==> src/rtl/ace_snoop_responder.sv <==
// ACE snoop endpoint: takes an AC snoop, looks up the line state, answers on CR,
// streams the line on CD when data must be supplied, then writes back the new state.
package ace_snoop_pkg;
  typedef struct packed {
    logic [63:0] addr;
    logic [3:0]  snoop;
    logic [2:0]  prot;
  } ac_chan_t;

  typedef struct packed {
    logic [63:0] data;
    logic        last;
  } cd_chan_t;

  typedef struct packed {
    logic     ac_valid;
    ac_chan_t ac;
    logic     cr_ready;
    logic     cd_ready;
  } snoop_req_t;

  // cr_resp bits: [0] DataTransfer, [1] Error, [2] PassDirty, [3] IsShared, [4] WasUnique
  typedef struct packed {
    logic       ac_ready;
    logic       cr_valid;
    logic [4:0] cr_resp;
    logic       cd_valid;
    cd_chan_t   cd;
  } snoop_resp_t;

  localparam logic [3:0] SNP_READ_ONCE     = 4'b0000;
  localparam logic [3:0] SNP_READ_SHARED   = 4'b0001;
  localparam logic [3:0] SNP_READ_CLEAN    = 4'b0010;
  localparam logic [3:0] SNP_READ_NSD      = 4'b0011;
  localparam logic [3:0] SNP_READ_UNIQUE   = 4'b0111;
  localparam logic [3:0] SNP_CLEAN_SHARED  = 4'b1000;
  localparam logic [3:0] SNP_CLEAN_INVALID = 4'b1001;
  localparam logic [3:0] SNP_MAKE_INVALID  = 4'b1101;
endpackage

module ace_snoop_responder
  import ace_snoop_pkg::*;
#(
  parameter int unsigned AddrWidth = 64,
  parameter int unsigned DataWidth = 64,
  parameter int unsigned CdBeats   = 4,
  parameter type snoop_req_t  = ace_snoop_pkg::snoop_req_t,
  parameter type snoop_resp_t = ace_snoop_pkg::snoop_resp_t,
  localparam int unsigned BeatW = $clog2(CdBeats)
) (
  input  logic                 clk_i,
  input  logic                 rst_ni,
  input  snoop_req_t           snoop_req_i,
  output snoop_resp_t          snoop_resp_o,
  output logic                 tag_req_o,
  output logic [AddrWidth-1:0] tag_addr_o,
  input  logic                 tag_gnt_i,
  input  logic                 tag_rvalid_i,
  input  logic [2:0]           tag_state_i,
  output logic                 data_req_o,
  output logic [BeatW-1:0]     data_beat_o,
  input  logic                 data_gnt_i,
  input  logic                 data_rvalid_i,
  input  logic [DataWidth-1:0] data_rdata_i,
  output logic                 upd_valid_o,
  output logic [2:0]           upd_state_o,
  input  logic                 upd_ready_i
);

  typedef enum logic [2:0] {
    S_IDLE, S_LOOKUP, S_TAG_WAIT, S_CR, S_RD_REQ, S_RD_WAIT, S_CD, S_UPDATE
  } state_e;

  typedef struct packed {
    logic [4:0] cr;
    logic [2:0] nst;
  } rule_t;

  state_e               state_q, state_d;
  logic                 ac_ready_q;
  logic [AddrWidth-1:0] addr_q;
  logic [3:0]           snoop_q;
  logic [4:0]           cr_q;
  logic [2:0]           nst_q;
  logic                 upd_need_q;
  logic [BeatW-1:0]     beat_q;
  logic [DataWidth-1:0] cd_data_q;
  logic                 last_beat;
  rule_t                rule;

  function automatic rule_t snoop_rule(input logic [3:0] snoop, input logic [2:0] st);
    rule_t r;
    logic  u, d;
    u = st[1];
    d = st[0];
    r.cr  = '0;
    r.nst = st;
    if (st[2]) begin
      unique case (snoop)
        SNP_READ_ONCE:                                 r.cr = {u, 1'b1, 1'b0, 1'b0, 1'b1};
        SNP_READ_SHARED, SNP_READ_CLEAN, SNP_READ_NSD: begin
          r.cr  = {u, 1'b1, d, 1'b0, 1'b1};
          r.nst = 3'b100;
        end
        SNP_READ_UNIQUE: begin
          r.cr  = {u, 1'b0, d, 1'b0, 1'b1};
          r.nst = 3'b000;
        end
        SNP_CLEAN_INVALID: begin
          r.cr  = {u, 1'b0, d, 1'b0, d};
          r.nst = 3'b000;
        end
        SNP_CLEAN_SHARED: begin
          r.cr  = {u, 1'b1, d, 1'b0, d};
          r.nst = {1'b1, u, 1'b0};
        end
        SNP_MAKE_INVALID: begin
          r.cr  = {u, 4'b0000};
          r.nst = 3'b000;
        end
        default: ;
      endcase
    end
    return r;
  endfunction

  assign rule      = snoop_rule(snoop_q, tag_state_i);
  assign last_beat = (beat_q == BeatW'(CdBeats - 1));

  always_ff @(posedge clk_i or negedge rst_ni) begin
    if (!rst_ni) begin
      state_q    <= S_IDLE;
      ac_ready_q <= 1'b0;
      addr_q     <= '0;
      snoop_q    <= '0;
      cr_q       <= '0;
      nst_q      <= '0;
      upd_need_q <= 1'b0;
      beat_q     <= '0;
      cd_data_q  <= '0;
    end else begin
      state_q    <= state_d;
      ac_ready_q <= (state_d == S_IDLE);
      if (state_q == S_IDLE && snoop_req_i.ac_valid && ac_ready_q) begin
        addr_q  <= snoop_req_i.ac.addr;
        snoop_q <= snoop_req_i.ac.snoop;
      end
      if (state_q == S_TAG_WAIT && tag_rvalid_i) begin
        cr_q       <= rule.cr;
        nst_q      <= rule.nst;
        upd_need_q <= (rule.nst != tag_state_i);
      end
      if (state_q == S_CR && snoop_req_i.cr_ready) beat_q <= '0;
      if (state_q == S_CD && snoop_req_i.cd_ready && !last_beat) beat_q <= beat_q + BeatW'(1);
      if (state_q == S_RD_WAIT && data_rvalid_i) cd_data_q <= data_rdata_i;
    end
  end

  // Every output is decoded from the state register or a held register
  always_comb begin
    state_d      = state_q;
    snoop_resp_o = '0;
    snoop_resp_o.ac_ready = ac_ready_q;
    snoop_resp_o.cr_resp  = cr_q;
    snoop_resp_o.cd.data  = cd_data_q;
    tag_req_o    = 1'b0;
    tag_addr_o   = addr_q;
    data_req_o   = 1'b0;
    data_beat_o  = beat_q;
    upd_valid_o  = 1'b0;
    upd_state_o  = nst_q;
    unique case (state_q)
      S_IDLE:     if (snoop_req_i.ac_valid && ac_ready_q) state_d = S_LOOKUP;
      S_LOOKUP: begin
        tag_req_o = 1'b1;
        if (tag_gnt_i) state_d = S_TAG_WAIT;
      end
      S_TAG_WAIT: if (tag_rvalid_i) state_d = S_CR;
      S_CR: begin
        snoop_resp_o.cr_valid = 1'b1;
        if (snoop_req_i.cr_ready) begin
          if (cr_q[0])         state_d = S_RD_REQ;
          else if (upd_need_q) state_d = S_UPDATE;
          else                 state_d = S_IDLE;
        end
      end
      S_RD_REQ: begin
        data_req_o = 1'b1;
        if (data_gnt_i) state_d = S_RD_WAIT;
      end
      S_RD_WAIT:  if (data_rvalid_i) state_d = S_CD;
      S_CD: begin
        snoop_resp_o.cd_valid = 1'b1;
        snoop_resp_o.cd.last  = last_beat;
        if (snoop_req_i.cd_ready) begin
          if (!last_beat)      state_d = S_RD_REQ;
          else if (upd_need_q) state_d = S_UPDATE;
          else                 state_d = S_IDLE;
        end
      end
      S_UPDATE: begin
        upd_valid_o = 1'b1;
        if (upd_ready_i) state_d = S_IDLE;
      end
      default: state_d = S_IDLE;
    endcase
  end

endmodule

==> config.mk <==
export PLATFORM = asap7
export DESIGN_NAME = ace_snoop_responder
export DESIGN_NICKNAME = d
export VERILOG_FILES = /design/src/rtl/ace_snoop_responder.sv
export SDC_FILE = /design/constraint.sdc
export NUM_CORES = 1
export LEC_CHECK = 0
export ABC_CLOCK_PERIOD_IN_PS = 343
export BUFFER_PORTS_ARGS = -buffer_cell BUFx4_ASAP7_75t_R
export CAP_MARGIN = 20
export CORE_MARGIN = 1.2
export CORE_UTILIZATION = 51
export CORNER = TC
export CTS_CLUSTER_SIZE = 16
export DETAILED_ROUTE_END_ITERATION = 8
export PLACE_DENSITY = 0.83
export SLEW_MARGIN = 5
export SYNTH_ARGS = -nofsm -noshare
export SYNTH_HDL_FRONTEND = slang
export SYNTH_SLANG_ARGS = --single-unit
==> constraint.sdc <==
# times in ps, capacitances in fF
create_clock -name clk_i -period 343 [get_ports clk_i]
set_clock_uncertainty 10 [all_clocks]
set_input_delay 0 -clock clk_i [delete_from_list [all_inputs] [get_ports clk_i]]
set_output_delay 0 -clock clk_i [all_outputs]
set_load 0.5 [all_outputs]
After elaboration in Yosys (flattened, before gate mapping)

Cells that the tools add are included.
W data, S select, Z words.

Add/subtract/negate cells: 1
Multiply operators: 0
Div/mod/pow operators: 0
$lt $le $gt $ge: 0
Equality and inequality tests: 16
Shift-type cells: 0
Mux-type cells: 23
Bitwise gates (word level): 0
Reduce and logical (&&, ||, !) cells: 15

Operators by type and width:

| kind                  | number |
|---|---|
| $mux W3               | 11 |
| $pmux W5 S6           | 1 |
| $pmux W3 S8           | 1 |
| $eq A3 B3 Y1 const B  | 4 |
| $eq A4 B4 Y1 const B  | 3 |
| $pmux W3 S3           | 1 |
| $eq A4 B2 Y1 const B  | 2 |
| $logic_and A1 B1 Y1   | 8 |
| $mux W8               | 1 |
| $eq A3 B2 Y1 const B  | 2 |
| $logic_not A3 Y1      | 2 |
| $mux W1               | 6 |
| $reduce_or A3 Y1      | 2 |
| $eq A4 B1 Y1 const B  | 1 |
| $eq A4 B3 Y1 const B  | 1 |
| $logic_not A4 Y1      | 1 |
| $mux W2               | 2 |
| $eq A3 B1 Y1 const B  | 1 |
| $ne A3 B3 Y1          | 1 |
| $add A2 B1 Y2 const B | 1 |
| $eq A2 B2 Y1 const B  | 1 |
| $reduce_bool A2 Y1    | 1 |
| $logic_not A1 Y1      | 1 |

Register bits after elaboration: 147
Latch bits: 0
RAM bits: 0
ROM bits: 0
Bits of input ports: 148
Output and inout port bits: 145
Memories kept: 0

Depth between registers and ports, before layout

Gate-level depths: netlist (run 1).

Depth in word-level cells: 5
Depth in mapped cells: 7

Worst setup path after synthesis (run 1)

Ideal clock, no wire load.

Path type: reg2reg
Start point: register state_q[2]
End point: register ac_ready_q
Library setup time: 21.7 ps
Arrival: 229.3 ps
Slack: 82.0 ps
Stages on the path, launching flop included: 7
Path buffers: 1
Period minus slack after synthesis: 261.0 ps
Cells stage by stage: DFFASRHQNx1 NAND2x2 OR3x2 BUFx6f AND4x1 AND3x1 AND4x2

Longest elaborated chain between the ends: 3
Elaborated cells on any way between the ends: 18
Those cells by class: eq/ne: 7; mux: 9; reduce/logical: 2

Ends and longest elaborated chain:

| item                                 | line | RTL |
|---|---|---|
| start, declared                      | 79   | `state_e state_q, state_d;` |
| start signal, assigned               | 142  | `state_q <= state_d;` |
| $eq A3 B3 Y1 (tied with other cells) | 172  | `unique case (state_q)` |
| $pmux W3 S8 *                        | 172  |  |
| $logic_not A3 Y1 *                   | 143  | `ac_ready_q <= (state_d == S_IDLE);` |
| end signal, assigned                 | 143  |  |
| end, declared                        | 80   | `logic ac_ready_q;` |

Mark *: on every way between the ends. The rest lies on a longest branch, timed or not.
A chain may end at the register's enable or synchronous reset.

Worst setup path after layout (run 1)

Start point: register state_q[0]
End point: register cd_data_q[21]

Longest elaborated chain between the ends: 2

Ends and longest elaborated chain:

| item                 | line | RTL |
|---|---|---|
| $eq A3 B3 Y1         | 155  | `if (state_q == S_RD_WAIT && data_rvalid_i) cd_data_q <= data_rdata_i;` |
| $logic_and A1 B1 Y1  | 155  |  |
| end signal, assigned | 155  |  |
| end, declared        | 87   | `logic [DataWidth-1:0] cd_data_q;` |

Every way passes these cells.

==> results_dict.tcl, run 1 <==
set metrics [dict create \
    cp-start-kind "flop" \
    overflow 0 \
    root_buffer "BUFx4" \
    p_sw_share_pct 32.5 \
    dp_hpwl_mm 1.79 \
    synth_top_cell_area_share_pct 57.4 \
    final_common_cell "BUFx2" \
    drive_above_1_share_pct 60.1 \
    timing.final.crit_share_pct 103 \
    synth_cells 681 \
    wl_per_cell_um 2.41 \
    ios 293 \
    critPathSlowestCell "DFFASRHQNx1" \
    track_usage_pct 13.7 \
    final_cell_mix "BUFx2, BUFx4, INVx1" \
    core_um2 184 \
    synth_area_per_cell_um2 0.142 \
    synth-seq-cells 146 \
    clockBufferDepth 2 \
    arrival_ps 408 \
    required_ps 398 \
    synth_comb_area_leader "simple AND/OR/NAND/NOR gates" \
    io_buffers 288 \
    die_y_um 16.2 \
    synth_compound_area_share_pct 15.7 \
    setup_slack_ps -10.2 \
    synthAdderAreaFrac_pct 0 \
    critPathCaptureType "flop" \
    place_congestion 0.572 \
    yosys-top-cells-area "DFFASRHQNx1, AO21x1, AND2x2, INVx1, BUFx2" \
    insertion_delay_ps 84 \
    postRouteAntennaNets 0 \
    firstDrtPassIters 5 \
    drtIter0Drc 230 \
    fmax_mhz 2830 \
    worst_path_most_repeated_cell "BUFx2" \
    clock_sinks 146 \
    clk_pin_slew_worst_paths_ps 17 \
    fin_nets 1727 \
    cts_made_buffers 17 \
    status "finished, violations left" \
    synth_largest_area_cell "DFFASRHQNx1" \
    syn_area_um2 96.5 \
    setup_viol_count_final 6 \
    rows 50 \
    drv_slew 0 \
    yosysWarnings 1 \
    htree_num_levels 4 \
    synth_xor_area_share_pct 0 \
    holdWs_ps 1.07 \
    hp-class "input pin to flop" \
    vias 11107 \
    power_density_nw_per_um2 15700 \
    grt_max_degree 70 \
    power_w 0.00271 \
    seq_power_share_pct 34.6 \
    crit_buf_inv 4 \
    ys_seq_area_share_pct 57.4 \
    antenna_cells 0 \
    critPathKind "flop to flop" \
    via_per_inst 6.56 \
    violations "setup timing" \
    drc_errors 0 \
    pwr-share-comb_pct 48.7 \
    synthToLayoutAreaGrowth_pct 78.9 \
    total_leakage_power_nw 152 \
    crit_fanout 64 \
    grt_pass1_wl_mm 4.55 \
    clockPowerShare_pct 16.7 \
    drv_cap 0 \
    max-slew-margin-rel_pct 56.6 \
    grt_pass1_vias 8572 \
    max_slew.worst_pin.slew_ps 139 \
    slowest_delay_ps 73 \
    switchingPower_w 0.000880 \
    ys_types 32 \
    fp.dieW_um 16.2 \
    post-route-min-period_ps 353 \
    vdd_ir_drop_max_v 0.00612 \
    internal-power_w 0.00183 \
    start_util_pct 52.3 \
    cp_top_family "buffers and inverters" \
    yosys.area_share.simple_pct 16.2 \
    drt_wl_total_mm 4.08 \
    cts_tree "done" \
    hold_viol_final 0 \
    worstPathCellList "INVx1 > AND4x1 > BUFx6f > AND2x2 > BUFx2 > AO21x1 > BUFx2" \
    fp.dieArea_um2 261 \
]
-- routing by layer --
| metal | vias to the layer above | GRT usage [%] | routed length, µm |
|---|---|---|---|
| M7 | - | 0 | 7 |
| M6 | 4 | 0 | 1 |
| M1 | 3733 | - | - |
| M2 | 5668 | 28.4 | 1040 |
| M5 | 4 | 4.55 | 198 |
| M3 | 1499 | 28.4 | 2120 |
| M4 | 199 | 5.96 | 712 |
-- synthesized netlist by cell type --
cell	instances
BUFx3	13
BUFx4f	1
TIELOx1	1
OR5x1	1
DFFASRHQNx1	146
OR2x2	3
OA21x2	9
BUFx6f	5
AO32x1	2
AO21x1	140
AND3x1	8
OA211x2	4
OR3x1	8
INVx2	1
INVx1	154
AOI22x1	1
AO221x1	1
OAI21x1	7
OR4x1	5
TIEHIx1	1
AND2x2	129
AOI21x1	1
OR3x2	1
AND4x1	7
INVx3	1
NAND2x2	1
NAND2x1	5
AND5x2	1
AND4x2	1
NOR2x1	3
BUFx2	19
AO21x2	1
-- power groups by stage --
| stage | sequential, W | combinational, W | clock [W] |
|---|---|---|---|
| after floorplan | 0.000899 | 0.000575 | 0 |
| after global placement | 0.000918 | 0.00105 | 0 |
| after detailed placement | 0.000923 | 0.00106 | 0 |
| after CTS | 0.000913 | 0.00117 | 0.000444 |
| after global routing | 0.000942 | 0.00135 | 0.000464 |
| final | 0.000935 | 0.00132 | 0.000453 |
-- cells by family after synthesis --
family | Yosys count
compound gates | 166
other cells | 2
buf+inv | 194
flops | 146
simple gates | 173
-- worst register-to-register path, stage by stage (launching register included) --
cell	delay, ps
DFFASRHQNx1	73
INVx1	43
AND4x1	46
BUFx6f	34
AND2x2	73
BUFx2	19
AO21x1	17
BUFx2	19
-- final timing paths --
check | start | end | slack, ps | cells after the start
hold / removal | snoop_req_i[46] | tag_addr_o[37]$_DFFE_PN0P_ | 1 | 6
setup reg to reg | state_q[0]$_DFF_PN0_ | cd_data_q[21]$_DFFE_PN0P_ | -10 | 7
setup / recovery | state_q[0]$_DFF_PN0_ | cd_data_q[21]$_DFFE_PN0P_ | -10 | 7
hold reg to reg | tag_addr_o[43]$_DFFE_PN0P_ | tag_addr_o[43]$_DFFE_PN0P_ | 60 | 2
max in group asynchronous | rst_ni | tag_addr_o[62]$_DFFE_PN0P_ | 254 | 6
min in group asynchronous | rst_ni | tag_addr_o[54]$_DFFE_PN0P_ | 5 | 6
-- through the flow --
step                      utilization, %  instance area, µm²  setup TNS [ps]  setup WS, ps  instances
final                               93.6                 173           -43.7         -10.2       1692
after detailed placement            72.3                 133               0          63.7       1187
after floorplan                        -                 103               0          82.0        826
after global placement              72.3                 133               0          63.6       1187
after CTS                           84.6                 156               0          20.0       1465
after global routing                93.6                 173           -54.9         -11.0       1692
-- registers in the layout (all words and copies together), names as in the netlist --
signal       count
cd_data_q       64
state_q          3
snoop_q          4
upd_need_q       1
tag_addr_o      64
cr_q             4
upd_state_o      3
data_beat_o      2
ac_ready_q       1
-- timing repair --
| item | in CTS | in global routing |
|---|---|---|
| hold endpoints to repair | 208 | 79 |
| hold buffers | 246 | 227 |
| setup buffers | 0 | 0 |
-- layout make-up --
cell class,count,area [µm²]
clock buffer,21,3.76
clock inverter,11,0.991
fill,429,11.8
inverter,156,6.87
multi-input combinational,339,30.8
sequential,146,55.3
tap,100,2.92
tie,147,6.43
timing repair buffer,772,65.5
Note: power is estimated with default switching activity, not from simulation.
==> inputs of run 2 (changes only) <==
--- a/config.mk
+++ b/config.mk
@@ -6,14 +6,14 @@
 export NUM_CORES = 1
 export LEC_CHECK = 0
 export ABC_CLOCK_PERIOD_IN_PS = 343
-export BUFFER_PORTS_ARGS = -buffer_cell BUFx4_ASAP7_75t_R
 export CAP_MARGIN = 20
 export CORE_MARGIN = 1.2
-export CORE_UTILIZATION = 51
+export CORE_UTILIZATION = 55
 export CORNER = TC
 export CTS_CLUSTER_SIZE = 16
 export DETAILED_ROUTE_END_ITERATION = 8
-export PLACE_DENSITY = 0.83
+export DONT_BUFFER_PORTS = 1
+export PLACE_DENSITY = 0.73
 export SLEW_MARGIN = 5
 export SYNTH_ARGS = -nofsm -noshare
 export SYNTH_HDL_FRONTEND = slang
==> run 2 against run 1 <==
Net effect: the run ends with hold timing unresolved; power shrank 15%; sequential power is 1% lower; global-route usage fell by 1.9 points.
==> results_dict.tcl, run 2 (same netlist as run 1, synthesis figures left out) <==
set metrics [dict create \
    status "finished, violations left" \
    violations "hold timing" \
    vias 8695 \
    root_buffer "BUFx4" \
    grt_pass1_vias 7039 \
    regToRegSetupSlack_ps 8 \
    regToRegEndpoint "cd_data_q[7]$_DFFE_PN0P_" \
    firstDrtPassIters 4 \
    place_congestion 0.569 \
    rsz0062_at_grt "false" \
    cts_made_buffers 17 \
    start_util_pct 56.5 \
    critPathKind "flop to flop" \
    drive_above_1_share_pct 48.8 \
    clockBufferDepth 2 \
    final_cell_mix "BUFx2, INVx1, DFFASRHQNx1, TIEHIx1, AO21x1" \
    cts_setup_buffers 0 \
    timing.final.crit_share_pct 97.7 \
    internal-power_w 0.00152 \
    wl_per_cell_um 2.20 \
    fin_nets 1377 \
    m2_length_um 762 \
    final_design_area_no_fill_um2 139 \
    cp-start-kind "flop" \
    grt_pass1_wl_mm 3.65 \
    worst-r2r-cell-count 6 \
    switchingPower_w 0.000770 \
    htree_num_levels 4 \
    seq_power_share_pct 40.4 \
    post-route-min-period_ps 335 \
    route.m4.wl_um 462 \
    fp.dieW_um 15.6 \
    total_leakage_power_nw 108 \
    hold_viol_final 164 \
    ios 293 \
    post_dp_cell_area_um2 103 \
    cts_tree "done" \
    drv_slew 0 \
    drt_wl_total_mm 2.95 \
    p_sw_share_pct 33.7 \
    io_buffers 0 \
    drc_errors 0 \
    drv_cap 0 \
    required_ps 397 \
    whs_path_depth 3 \
    antenna_cells 0 \
    hp-class "input pin to flop" \
    dr_wl_m3_mm 1.53 \
    power_density_nw_per_um2 16400 \
    setup_slack_ps 7.77 \
    timing.rr.start "state_q[0]$_DFF_PN0_" \
    pwr-share-comb_pct 39.2 \
    fin_setup_tns_ps 0 \
    postRouteAntennaNets 0 \
    min_to "cd_data_q[6]$_DFFE_PN0P_" \
    clock_sinks 146 \
    track_usage_pct 11.8 \
    max_slew.worst_pin.slew_ps 133 \
    overflow 0 \
    via_per_inst 6.50 \
    fmax_mhz 2980 \
    drtIter0Drc 231 \
    die_y_um 15.6 \
    synthToLayoutAreaGrowth_pct 44.2 \
    critPathCaptureType "flop" \
    core_um2 171 \
    hold_start "data_rdata_i[6]" \
    insertion_delay_ps 84 \
    final_common_cell "BUFx2" \
    detailedPlace.worstSlack_ps 43.7 \
    fp.dieArea_um2 245 \
    grt_max_degree 147 \
    holdWs_ps -57.5 \
    vdd_ir_drop_max_v 0.00524 \
    ctsHoldBuffers 188 \
    max-slew-margin-rel_pct 58.4 \
    crit_fanout 64 \
    arrival_ps 389 \
    setup_viol_count_final 0 \
    clk_pin_slew_worst_paths_ps 17 \
    clockPowerShare_pct 20.4 \
    rows 48 \
    dp_hpwl_mm 1.63 \
]
-- run 2: cell count changes in the layout (fill, tap and decap cells not counted), moves of 2 or more --
| cell | delta |
|---|---|
| BUFx4 | -288 |
| BUFx2 | -65 |
| INVx4 | -5 |
| INVx5 | +4 |
| INVx3 | +2 |
-- run 2: per-layer routing --
layer  GRT usage, %  vias to the layer above  share of wire (%)
M3             23.2                      996                 52
M4             6.53                      209                 16
M6                0                        0                  0
M7                0                        -                  0
M5             5.93                        2                6.4
M1                -                     3033                  -
M2             22.8                     4455                 26
-- run 2: metrics by stage --
step / instances / power, W / utilization, % / hold WS [ps]
floorplan: 826 / 0.00147 / - / -31.2
global placement: 893 / 0.00154 / 60.5 / -27.5
detailed placement: 893 / 0.00155 / 60.5 / -27.9
CTS: 1113 / 0.00216 / 71.7 / -75.6
global route: 1338 / 0.00235 / 81.5 / -62.0
finish: 1338 / 0.00229 / 81.5 / -57.5
-- run 2: worst max path at each step --
stage,from,end,slack (ps),cells after the start
finish,state_q[0]$_DFF_PN0_,cd_data_q[7]$_DFFE_PN0P_,8,6
global route,state_q[0]$_DFF_PN0_,cd_data_q[7]$_DFFE_PN0P_,6,6
CTS,state_q[0]$_DFF_PN0_,cd_data_q[24]$_DFFE_PN0P_,21,7
detailed placement,state_q[0]$_DFF_PN0_,cd_data_q[52]$_DFFE_PN0P_,44,5
global placement,state_q[1]$_DFF_PN0_,tag_addr_o[51]$_DFFE_PN0P_,52,5
floorplan,state_q[2]$_DFF_PN0_,ac_ready_q$_DFF_PN0_,82,6
-- run 2: final cells by class --
| class | instances | area [µm²] |
|---|---|---|
| tap | 96 | 2.80 |
| inverter | 156 | 6.87 |
| timing repair buffer | 422 | 31.7 |
| clock inverter | 13 | 1.46 |
| clock buffer | 19 | 3.75 |
| multi-input combinational | 339 | 30.8 |
| tie | 147 | 6.43 |
| sequential | 146 | 55.3 |
| fill | 592 | 31.6 |
-- run 2: critical path: stages (launching register included) --
cell         delay (ps)
DFFASRHQNx1          79
INVx1                43
AND4x1               42
BUFx6f               30
AND2x2               39
BUFx2                19
AO21x1               17
-- run 2: power groups by stage --
stage	combinational, W	clock (W)	sequential, W
2_1_floorplan	0.000575	0	0.000899
3_3_place_gp	0.000616	0	0.000924
3_5_place_dp	0.000626	0	0.000928
4_1_cts	0.000776	0.000463	0.000917
5_1_grt	0.000936	0.000483	0.000934
6_report	0.000897	0.000466	0.000924
==> inputs of run 3 (changes only) <==
--- a/config.mk
+++ b/config.mk
@@ -10,11 +10,14 @@
 export CORE_MARGIN = 1.2
 export CORE_UTILIZATION = 55
 export CORNER = TC
+export CTS_BUF_LIST = BUFx8_ASAP7_75t_R
 export CTS_CLUSTER_SIZE = 16
 export DETAILED_ROUTE_END_ITERATION = 8
 export DONT_BUFFER_PORTS = 1
+export GPL_ROUTABILITY_DRIVEN = 0
 export PLACE_DENSITY = 0.73
 export SLEW_MARGIN = 5
 export SYNTH_ARGS = -nofsm -noshare
 export SYNTH_HDL_FRONTEND = slang
 export SYNTH_SLANG_ARGS = --single-unit
+export TNS_END_PERCENT = 10
==> run 3 against run 2 <==
Net effect: the flow finishes with violations (hold timing, slew limit); non-clock buffer count up 3; die area unchanged; core utilization down 0.38 points; sequential power about the same; via count down 1.8%; power up 1.6%; sequential share of layout area up 0.18 points; cell count up 0.22%; global-route usage down 0.18 points; hold slack better by 7.3 ps; register-to-register slack worse by 2 ps; count of clock-buffer cells in the layout down 1; critical path type unchanged.
==> results_dict.tcl, run 3 (same netlist as run 1, synthesis figures left out) <==
set metrics [dict create \
    status "finished, violations left" \
    violations "hold timing, slew limit" \
    grt-busiest-layer "M3" \
    final_cell_mix "BUFx2, INVx1, DFFASRHQNx1, TIEHIx1, AO21x1" \
    drv_cap 0 \
    dp_cells 893 \
    drtIter0Drc 212 \
    max_slew.worst_pin.slew_ps 616 \
    holdWs_ps -50.2 \
    drt_wl_total_mm 2.83 \
    route.m4.wl_um 446 \
    overflow 0 \
    cts_made_buffers 17 \
    required_ps 377 \
    crit_fanout 64 \
    io_buffers 0 \
    synthToLayoutAreaGrowth_pct 43.6 \
    slowest_delay_ps 83 \
    insertion_delay_ps 63 \
    cts_tree "done" \
    m2_usage_pct 22.6 \
    critPathKind "flop to flop" \
    fin_setup_tns_ps 0 \
    worst_path_most_repeated_cell "BUFx2" \
    max-slew-margin-rel_pct -92.4 \
    rsz0062_at_grt "false" \
    hp-class "input pin to flop" \
    grt_max_degree 147 \
    finalNonFillerCells 1341 \
    worst-r2r-cell-count 7 \
    final_common_cell "BUFx2" \
    grt_pass1_vias 6946 \
    setup_viol_count_final 0 \
    rows 48 \
    arrival_ps 372 \
    wl_per_cell_um 2.11 \
    postRouteAntennaNets 0 \
    ios 293 \
    cp-start-kind "flop" \
    fin_nets 1380 \
    hold_start "data_rdata_i[16]" \
    dr_wl_m3_mm 1.43 \
    antenna_cells 0 \
    core_um2 171 \
    timing.rr.start "state_q[0]$_DFF_PN0_" \
    root_buffer "BUFx8" \
    clk_pin_slew_worst_paths_ps 17 \
    start_util_pct 56.5 \
    htree_num_levels 4 \
    vias 8542 \
    whs_path_depth 2 \
    grtUsagem4_pct 5.85 \
    startpoint "state_q[0]$_DFF_PN0_" \
    die_y_um 15.6 \
    critPathCaptureType "flop" \
    vdd_ir_drop_max_v 0.00540 \
    total_leakage_power_nw 111 \
    fp.dieArea_um2 245 \
    dp_hpwl_mm 1.63 \
    critPathSlowestCell "DFFASRHQNx1" \
    track_usage_pct 11.6 \
    grt_pass1_wl_mm 3.62 \
    drc_errors 0 \
    worstPathCellList "INVx2 > AND4x1 > BUFx6f > AND2x2 > BUFx2 > AO21x1 > BUFx2" \
    clockBufferDepth 2 \
    regToRegSetupSlack_ps 6 \
    post-route-min-period_ps 337 \
    hold_viol_final 104 \
    fmax_mhz 2960 \
    use_m3_pct 22.9 \
    clock_sinks 146 \
    via_per_inst 6.37 \
    timing.final.crit_share_pct 98.3 \
    power_density_nw_per_um2 16800 \
    drv_slew 113 \
    m2_length_um 762 \
    fp.dieW_um 15.6 \
    firstDrtPassIters 4 \
    drive_above_1_share_pct 49.0 \
]
## run 3: cell type report
type | count | area [µm²]
multi-input cells | 339 | 30.8
tie cells | 147 | 6.43
repair buffers | 425 | 31.6
flip-flops and latches | 146 | 55.3
clock inverters | 14 | 1.52
fillers | 625 | 32.2
inverters | 156 | 6.88
well taps | 96 | 2.80
clock buffers | 18 | 3.15
## run 3: power breakdown
| group | leakage (nW) | total, W | switching, W | internal (W) |
|---|---|---|---|---|
| registers | 24.5 | 0.000922 | 0.000106 | 0.000816 |
| clock network | 5.85 | 0.000410 | 0.000210 | 0.000200 |
| logic | 80.5 | 0.000993 | 0.000461 | 0.000531 |
## run 3: path summary, 6_finish.rpt
check,end
setup reg to reg,cd_data_q[3]$_DFFE_PN0P_
max in group asynchronous,cd_data_q[53]$_DFFE_PN0P_
setup / recovery,cd_data_q[3]$_DFFE_PN0P_
min in group asynchronous,cd_data_q[28]$_DFFE_PN0P_
hold / removal,cd_data_q[16]$_DFFE_PN0P_
hold reg to reg,state_q[2]$_DFF_PN0_
## run 3: stage by stage
stage	instance area [µm²]	power (W)	utilization, %	hold WS (ps)	setup WS (ps)
2_1_floorplan	103	0.00147	-	-31.2	82.0
3_3_place_gp	103	0.00154	60.5	-27.5	52.1
3_5_place_dp	103	0.00155	60.5	-27.9	43.7
4_1_cts	122	0.00211	71.4	-54.7	11.9
5_1_grt	139	0.00239	81.1	-53.2	2.76
6_report	139	0.00232	81.1	-50.2	5.69
## run 3: repair_timing
item / 4_1_cts / 5_1_grt
setup endpoints to repair: 0 / 12
setup buffers: 0 / 2
hold endpoints to repair: 292 / 145
hold buffers: 188 / 226
## run 3: routing by layer
layer  up-vias  part of all wire, %
M1        3039                    -
M2        4382                   27
M3         917                   50
M4         204                   16
M5           0                  7.1
M6           0                    0
M7           -                    0
## run 3: critical path: cells and delay by family, from the launching register on
| family | cells | cell delay [ps] |
|---|---|---|
| compound gates | 1 | 17 |
| buf+inv | 4 | 100 |
| flops | 1 | 83 |
| simple gates | 2 | 76 |
